### src/rtl/video_pkg.sv
// Shared video types and timing constants for the 4-pixels-per-beat stream.
// Holds the pixel and pixel-group types, the beat width and the standard
// 1080p / 720p raster timing sets, plus a helper that converts a pixel count
// into a count of 4-pixel groups.
package video_pkg;

    localparam int PIXELS_PER_BEAT = 4;
    localparam int PIXEL_W         = 24;
    localparam int GROUP_W         = PIXELS_PER_BEAT * PIXEL_W;

    typedef logic [PIXEL_W-1:0] pixel_t;
    typedef pixel_t [PIXELS_PER_BEAT-1:0] group_t;

    // 1920x1080 @ 60 Hz (148.5 MHz pixel clock)
    localparam int T1080_H_ACTIVE = 1920;
    localparam int T1080_H_FRONT  = 88;
    localparam int T1080_H_SYNC   = 44;
    localparam int T1080_H_BACK   = 148;
    localparam int T1080_V_ACTIVE = 1080;
    localparam int T1080_V_FRONT  = 4;
    localparam int T1080_V_SYNC   = 5;
    localparam int T1080_V_BACK   = 36;

    // 1280x720 @ 60 Hz (74.25 MHz pixel clock)
    localparam int T720_H_ACTIVE = 1280;
    localparam int T720_H_FRONT  = 110;
    localparam int T720_H_SYNC   = 40;
    localparam int T720_H_BACK   = 220;
    localparam int T720_V_ACTIVE = 720;
    localparam int T720_V_FRONT  = 5;
    localparam int T720_V_SYNC   = 5;
    localparam int T720_V_BACK   = 20;

    // Number of 4-pixel groups covering a pixel span (spans are multiples of 4).
    function automatic logic [15:0] groups_of(input int pixels);
        return 16'(pixels / PIXELS_PER_BEAT);
    endfunction

endpackage

### src/rtl/video_beat_fifo.sv
// Two-entry ready/valid FIFO for 4-pixel beats with a synchronous flush.
// ready is derived from the registered occupancy only, so there is no
// combinational path from push_valid to push_ready. A flush empties the FIFO
// and discards any push offered in the same cycle.
module video_beat_fifo
    import video_pkg::*;
(
    input  logic               clock,
    input  logic               reset,
    input  logic               flush,
    input  logic               push_valid,
    output logic               push_ready,
    input  logic [GROUP_W-1:0] push_data,
    input  logic               pop,
    output logic               empty,
    output logic [GROUP_W-1:0] pop_data
);

    logic [GROUP_W-1:0] mem_reg [2];
    logic               wr_ptr_reg;
    logic               wr_ptr_next;
    logic               rd_ptr_reg;
    logic               rd_ptr_next;
    logic [1:0]         count_reg;
    logic [1:0]         count_next;
    logic               do_push;
    logic               do_pop;

    assign push_ready = ~reset & (count_reg != 2'd2);
    assign empty      = (count_reg == 2'd0);
    assign do_push    = push_valid & push_ready & ~flush;
    assign do_pop     = pop & ~empty & ~flush;
    assign pop_data   = mem_reg[rd_ptr_reg];

    // Pointer and occupancy update; flush wins over any push or pop.
    always_comb begin
        wr_ptr_next = wr_ptr_reg;
        rd_ptr_next = rd_ptr_reg;
        count_next  = count_reg;
        if (flush) begin
            wr_ptr_next = 1'b0;
            rd_ptr_next = 1'b0;
            count_next  = 2'd0;
        end else begin
            if (do_push) begin
                wr_ptr_next = ~wr_ptr_reg;
            end
            if (do_pop) begin
                rd_ptr_next = ~rd_ptr_reg;
            end
            case ({do_push, do_pop})
                2'b10:   count_next = count_reg + 2'd1;
                2'b01:   count_next = count_reg - 2'd1;
                default: count_next = count_reg;
            endcase
        end
    end

    // Control state register.
    always_ff @(posedge clock) begin
        if (reset) begin
            wr_ptr_reg <= 1'b0;
            rd_ptr_reg <= 1'b0;
            count_reg  <= 2'd0;
        end else begin
            wr_ptr_reg <= wr_ptr_next;
            rd_ptr_reg <= rd_ptr_next;
            count_reg  <= count_next;
        end
    end

    // Beat storage; contents are meaningless while empty, so no reset.
    always_ff @(posedge clock) begin
        if (do_push) begin
            mem_reg[wr_ptr_reg] <= push_data;
        end
    end

endmodule

### src/rtl/video_timing_sink.sv
// Raster timing sink for the 4-pixels-per-beat video generator stream.
// Counts the raster in 4-pixel groups, decodes de/hsync/vsync, requests each
// frame from the generator with start_frame, buffers beats in a 2-entry FIFO
// and emits one group of 4 pixels per clock. Late data is replaced by
// FILL_RGB and latched in the sticky underflow flag.
// Optional: define VIDEO_SINK_UNDERFLOW_COUNT_EN to add underflow_count, a
// saturating count of underflowed active groups.
module video_timing_sink
    import video_pkg::*;
#(
    parameter int          H_ACTIVE  = T1080_H_ACTIVE,
    parameter int          H_FRONT   = T1080_H_FRONT,
    parameter int          H_SYNC    = T1080_H_SYNC,
    parameter int          H_BACK    = T1080_H_BACK,
    parameter int          V_ACTIVE  = T1080_V_ACTIVE,
    parameter int          V_FRONT   = T1080_V_FRONT,
    parameter int          V_SYNC    = T1080_V_SYNC,
    parameter int          V_BACK    = T1080_V_BACK,
    parameter logic        HSYNC_POL = 1'b1,
    parameter logic        VSYNC_POL = 1'b1,
    parameter logic [23:0] FILL_RGB  = 24'h000000
) (
    input  logic        clock,
    input  logic        reset,
    output logic [15:0] video_width,
    output logic [15:0] video_height,
    output logic        start_frame,
    output logic        ready,
    input  logic        valid,
    input  logic [63:0] bits_0,
    input  logic [63:0] bits_1,
    input  logic [63:0] bits_2,
    input  logic [63:0] bits_3,
    output logic        de,
    output logic        hsync,
    output logic        vsync,
    output logic [23:0] pixel_0,
    output logic [23:0] pixel_1,
    output logic [23:0] pixel_2,
    output logic [23:0] pixel_3,
    output logic        underflow
`ifdef VIDEO_SINK_UNDERFLOW_COUNT_EN
    ,
    output logic [15:0] underflow_count
`endif
);

    // Raster geometry in group (horizontal) and line (vertical) units.
    localparam logic [15:0] HG_TOTAL  = groups_of(H_ACTIVE + H_FRONT + H_SYNC + H_BACK);
    localparam logic [15:0] HG_ACTIVE = groups_of(H_ACTIVE);
    localparam logic [15:0] HS_START  = groups_of(H_ACTIVE + H_FRONT);
    localparam logic [15:0] HS_END    = groups_of(H_ACTIVE + H_FRONT + H_SYNC);
    localparam logic [15:0] V_TOTAL   = 16'(V_ACTIVE + V_FRONT + V_SYNC + V_BACK);
    localparam logic [15:0] V_ACT     = 16'(V_ACTIVE);
    localparam logic [15:0] VS_START  = 16'(V_ACTIVE + V_FRONT);
    localparam logic [15:0] VS_END    = 16'(V_ACTIVE + V_FRONT + V_SYNC);

    logic [15:0]        hg_reg;
    logic [15:0]        hg_next;
    logic [15:0]        v_reg;
    logic [15:0]        v_next;
    logic               active;

    logic               de_reg;
    logic               de_next;
    logic               hsync_reg;
    logic               hsync_next;
    logic               vsync_reg;
    logic               vsync_next;
    group_t             group_reg;
    group_t             group_next;
    logic               underflow_reg;
    logic               underflow_next;

    logic               fifo_empty;
    logic [GROUP_W-1:0] fifo_data;
    logic [GROUP_W-1:0] push_data;
    logic               unused_bits;

    assign video_width  = 16'(H_ACTIVE);
    assign video_height = 16'(V_ACTIVE);

    // Only the low 24 bits of each 64-bit lane carry a pixel; pixel x sits in lane 0.
    assign push_data   = {bits_3[23:0], bits_2[23:0], bits_1[23:0], bits_0[23:0]};
    assign unused_bits = ^{bits_0[63:24], bits_1[63:24], bits_2[63:24], bits_3[63:24]};

    assign active      = (hg_reg < HG_ACTIVE) && (v_reg < V_ACT);
    // The frame request doubles as the FIFO flush so the stream realigns to the raster.
    assign start_frame = ~reset && (hg_reg == 16'd0) && (v_reg == VS_START);

    video_beat_fifo u_fifo (
        .clock      (clock),
        .reset      (reset),
        .flush      (start_frame),
        .push_valid (valid),
        .push_ready (ready),
        .push_data  (push_data),
        .pop        (active),
        .empty      (fifo_empty),
        .pop_data   (fifo_data)
    );

    // Raster counters: hg wraps at the end of a line, v advances on that wrap.
    always_comb begin
        hg_next = hg_reg + 16'd1;
        v_next  = v_reg;
        if (hg_reg == HG_TOTAL - 16'd1) begin
            hg_next = 16'd0;
            v_next  = (v_reg == V_TOTAL - 16'd1) ? 16'd0 : v_reg + 16'd1;
        end
    end

    // Counter state register.
    always_ff @(posedge clock) begin
        if (reset) begin
            hg_reg <= 16'd0;
            v_reg  <= 16'd0;
        end else begin
            hg_reg <= hg_next;
            v_reg  <= v_next;
        end
    end

    // Decode timing and select the pixel source for the current group.
    always_comb begin
        de_next        = active;
        hsync_next     = ((hg_reg >= HS_START) && (hg_reg < HS_END)) ? HSYNC_POL : ~HSYNC_POL;
        vsync_next     = ((v_reg >= VS_START) && (v_reg < VS_END)) ? VSYNC_POL : ~VSYNC_POL;
        group_next     = '0;
        underflow_next = underflow_reg;
        if (active) begin
            if (fifo_empty) begin
                group_next     = {PIXELS_PER_BEAT{FILL_RGB}};
                underflow_next = 1'b1;
            end else begin
                group_next = fifo_data;
            end
        end
    end

    // Output register: all video outputs share one stage so they stay aligned.
    always_ff @(posedge clock) begin
        if (reset) begin
            de_reg        <= 1'b0;
            hsync_reg     <= ~HSYNC_POL;
            vsync_reg     <= ~VSYNC_POL;
            group_reg     <= '0;
            underflow_reg <= 1'b0;
        end else begin
            de_reg        <= de_next;
            hsync_reg     <= hsync_next;
            vsync_reg     <= vsync_next;
            group_reg     <= group_next;
            underflow_reg <= underflow_next;
        end
    end

    assign de        = de_reg;
    assign hsync     = hsync_reg;
    assign vsync     = vsync_reg;
    assign pixel_0   = group_reg[0];
    assign pixel_1   = group_reg[1];
    assign pixel_2   = group_reg[2];
    assign pixel_3   = group_reg[3];
    assign underflow = underflow_reg;

`ifdef VIDEO_SINK_UNDERFLOW_COUNT_EN
    logic [15:0] ucount_reg;
    logic [15:0] ucount_next;

    // Count underflowed active groups, holding at full scale.
    always_comb begin
        ucount_next = ucount_reg;
        if (active && fifo_empty && (ucount_reg != 16'hFFFF)) begin
            ucount_next = ucount_reg + 16'd1;
        end
    end

    // Underflow counter register.
    always_ff @(posedge clock) begin
        if (reset) begin
            ucount_reg <= 16'd0;
        end else begin
            ucount_reg <= ucount_next;
        end
    end

    assign underflow_count = ucount_reg;
`endif

endmodule

### config.mk
export PLATFORM = asap7
export DESIGN_NAME = video_timing_sink
export DESIGN_NICKNAME = d
export VERILOG_FILES = /design/src/rtl/video_pkg.sv /design/src/rtl/video_beat_fifo.sv /design/src/rtl/video_timing_sink.sv
export SDC_FILE = /design/constraint.sdc
export NUM_CORES = 1
export LEC_CHECK = 0
export BUFFER_PORTS_ARGS = -buffer_cell BUFx2_ASAP7_75t_R
export CAP_MARGIN = 20
export CORE_UTILIZATION = 59
export CORNER = WC
export CTS_BUF_LIST = BUFx4_ASAP7_75t_R BUFx8_ASAP7_75t_R
export DETAILED_ROUTE_END_ITERATION = 12
export GPL_TIMING_DRIVEN = 0
export PLACE_DENSITY = 0.88
export SETUP_SLACK_MARGIN = 2.0
export SLEW_MARGIN = 0
export SYNTH_ARGS = -nofsm -noshare
export SYNTH_HDL_FRONTEND = slang
export SYNTH_SLANG_ARGS = --single-unit
### constraint.sdc
# times in ps, capacitances in fF
create_clock -name clock -period 868 [get_ports clock]
set_input_delay 173.6 -clock clock [delete_from_list [all_inputs] [get_ports clock]]
set_output_delay 173.6 -clock clock [all_outputs]
set_load 2 [all_outputs]
==> key figures <==
Yosys
  – Sequential area share after synthesis: 48.8%
  – Mapped cell area: 196 µm²
  – Cell count after synthesis: 1,494
  – Distinct cells, synth: 34
  – Synthesized area per cell: 0.131 µm²
  – Seq cells post-synth: 328
  – Synth Warn #: 1
  – Post-synth top flop: DFFHQNx1
  – FFs w/ async S/R, synth: 0%

Pwr
  – Max IR drop VDD: 1.20 mV
  – P_sw: 207 µW
  – Pwr/cell area: 3910 nW/µm²
  – Sequential group share of total power: 53.0%
  – Logic pwr share: 16.8%
  – Leak: 2980 nW
  – Clk pwr share: 30.3%
  – Int Power: 669 µW
  – Net Sw Frac: 23.5%

Clock network
  – Post_cts resized: 0
  – CTS sink count: 328
  – Clk root buf: BUFx4
  – CTS Buffer Depth: 3
  – CTS tree: built
  – Cts hold-fix bufs: 0
  – Clock buffer count from CTS: 39
  – Worst-skew pair later-pin latency: 141 ps
  – H-tree levels: 2
  – Clk pin slew, worst setup/hold paths: 23 ps
  – Postcts setup bufs: 0

Routing
  – Via/cell ratio: 6.45
  – DRT antenna net count: 0
  – Detailed Route Iter0 Violations: 244
  – Drt pass-1 iters: 4
  – Vias after detailed routing: 12,400
  – Remaining DRCs: 0
  – Routed len/inst: 1.87 µm
  – Aggregate routed wire length: 3590 µm

Critical path
  – CP Capture Type: output port
  – Startpoint types: register
  – Crit Path Category: register to output port
  – Buf/Inv on CP: 1
  – Critical path's top delay family: simple AND/OR/NAND/NOR gates
  – Worst-path fanout max: 6
  – Req. time, crit path: 694 ps
  – Max stage delay on crit path: 110 ps
  – Slowest cell on the critical path: DFFHQNx1
  – Worst path cell trace: AND3x1, AND4x1, AND5x1, AND5x1, BUFx2
  – Cell mode on critical path: AND5x1
  – Worst endpoint data arrival time: 529 ps

Timing
  – Achievable Freq: 1420 MHz
  – Final Skew: 10.6 ps
  – Final slew viol count: 0
  – Final TNS setup: 0 ps
  – Hold Violations, Final: 0
  – RSZ-0062 raised after global routing: no
  – Final setup violation count: 0
  – Fin crit period: 702 ps
  – Slew margin rel.: 66.4%
  – Hold WS: 70.2 ps
  – Final worst-path cycle share: 80.9%
  – Worst slew pin tran: 108 ps

Global route
  – First-pass GRT wire length: 5600 µm
  – M2 Usage GRT: 23.8%
  – Most Crowded Layer GR: M2
  – GRT Total Usage: 10.5%
  – M3 usage: 20.0%
  – Largest net degree at the start of global routing: 12
  – Vias in the first global route: 11,800
  – GR Util M4: 3.74%
  – GRT overflow: 0

Status
  – Status: completed

Min path
  – Hold crit path type: input port to register

Final layout
  – Util after Layout: 68.3%
  – Most common cell after layout, fill and taps aside: BUFx2
  – Final net count: 2,024
  – Area Growth Syn to Fin: 14.8%
  – Share of cells above drive strength 1: 45.4%
  – Most frequent cells in the layout: BUFx2 (331), DFFHQNx1 (328), NAND2x1 (309)
  – FILL cells: 1,644
  – Final instance area: 225 µm²
  – Max reg flops: 192
  – Ant. Diodes: 0

Place
  – Dpl hpwl: 2560 µm
  – Port Buffer Count: 200
  – Routability Congestion: 0.543
  – Dpl cell area: 216 µm²

Die
  – Initial core utilization: 59.5%
  – IO Pins: 393
  – Row Count: 67
  – Core Area: 329 µm²
  – Die ar.: 409 µm²
  – Die Ht: 20.2 µm
  – Die width: 20.2 µm

Run
  – Max-cap check violation count: 0
logic make-up (layout without fill, tap and decap cells):
family,after synthesis,after routing,share of synthesized area [%]
AOI/OAI and AO/OA,309,309,16.9
DFF,328,328,48.8
and+or+nand+nor,419,419,19.3
buffers and inverters,422,685,13.8
xor gates and xnor gates,14,14,1.16
other,2,32,0.0446
Yosys cell counts (2+ instances only):
library cell | count | area share [%]
BUFx3 | 57 | 2.5
AOI21x1 | 5 | 0.30
AND5x1 | 7 | 0.42
OA21x2 | 200 | 10
BUFx6f | 14 | 1.0
BUFx2 | 131 | 4.9
NAND2x1 | 309 | 14
OAI21x1 | 5 | 0.30
OR4x1 | 7 | 0.36
BUFx4f | 11 | 0.65
INVx1 | 209 | 4.7
AND3x1 | 24 | 1.1
XOR2x2 | 4 | 0.33
OR5x1 | 5 | 0.30
OR2x2 | 7 | 0.31
NOR2x1 | 15 | 0.67
NOR3x1 | 2 | 0.16
XNOR2x1 | 2 | 0.18
AND2x2 | 15 | 0.67
XNOR2x2 | 8 | 0.65
DFFHQNx1 | 328 | 49
AND4x1 | 9 | 0.47
OA211x2 | 97 | 5.8
OR3x1 | 13 | 0.58
metal layers:
layer  share of wire, %  routed length, µm
M2                   38               1370
M3                   45               1600
M4                   12                414
M5                  5.7                203
M6                    0                  0
M7                    0                  0
worst reg2reg max path, stage delays in order, from the launching register on:
cell      delay, ps
DFFHQNx1         95
AND4x1           75
NAND2x1          22
OR3x2            69
NOR3x2           34
AND3x2           75
BUFx6f           47
BUFx6f           35
OA211x2          41
BUFx3            25
per-stage QoR:
stage | std cells | worst slack (ps) | power (mW)
after floorplan | 1524 | 350 | 0.598
after global routing | 1921 | 148 | 0.904
after CTS | 1921 | 163 | 0.882
after detailed placement | 1858 | 275 | 0.623
final | 1921 | 166 | 0.879
after global placement | 1858 | 278 | 0.619
power by group through the flow:
stage                     Combinational, mW  Clock (mW)  Sequential (mW)
final                                 0.147       0.266            0.465
after global routing                  0.155       0.280            0.468
after CTS                             0.147       0.269            0.465
after detailed placement              0.146           0            0.476
after global placement                0.144           0            0.475
after floorplan                       0.125           0            0.473
area by class of cell:
class | count | area [µm²] | area share (%)
tie cells | 32 | 1.40 | 0.622
clock buffers | 59 | 8.86 | 3.94
flip-flops and latches | 328 | 95.6 | 42.5
plain buffers | 213 | 17.9 | 7.94
repair buffers | 200 | 14.6 | 6.48
inverters | 209 | 9.14 | 4.06
multi-input cells | 742 | 73.3 | 32.6
clock inverters | 4 | 0.277 | 0.123
well taps | 134 | 3.91 | 1.74
worst paths after layout:
kind,startpoint,end,slack (ps),cells past startpoint
worst max-delay path,hg_reg[10],start_frame,166,5
worst min register to register,hg_reg[14],hg_reg[14],87,1
worst max register to register,hg_reg[12],pixel_2[22],327,9
worst min-delay path,bits_0[18],u_fifo.mem_reg[0][18],70,2
No activity file was read; power rests on OpenSTA's default activity.
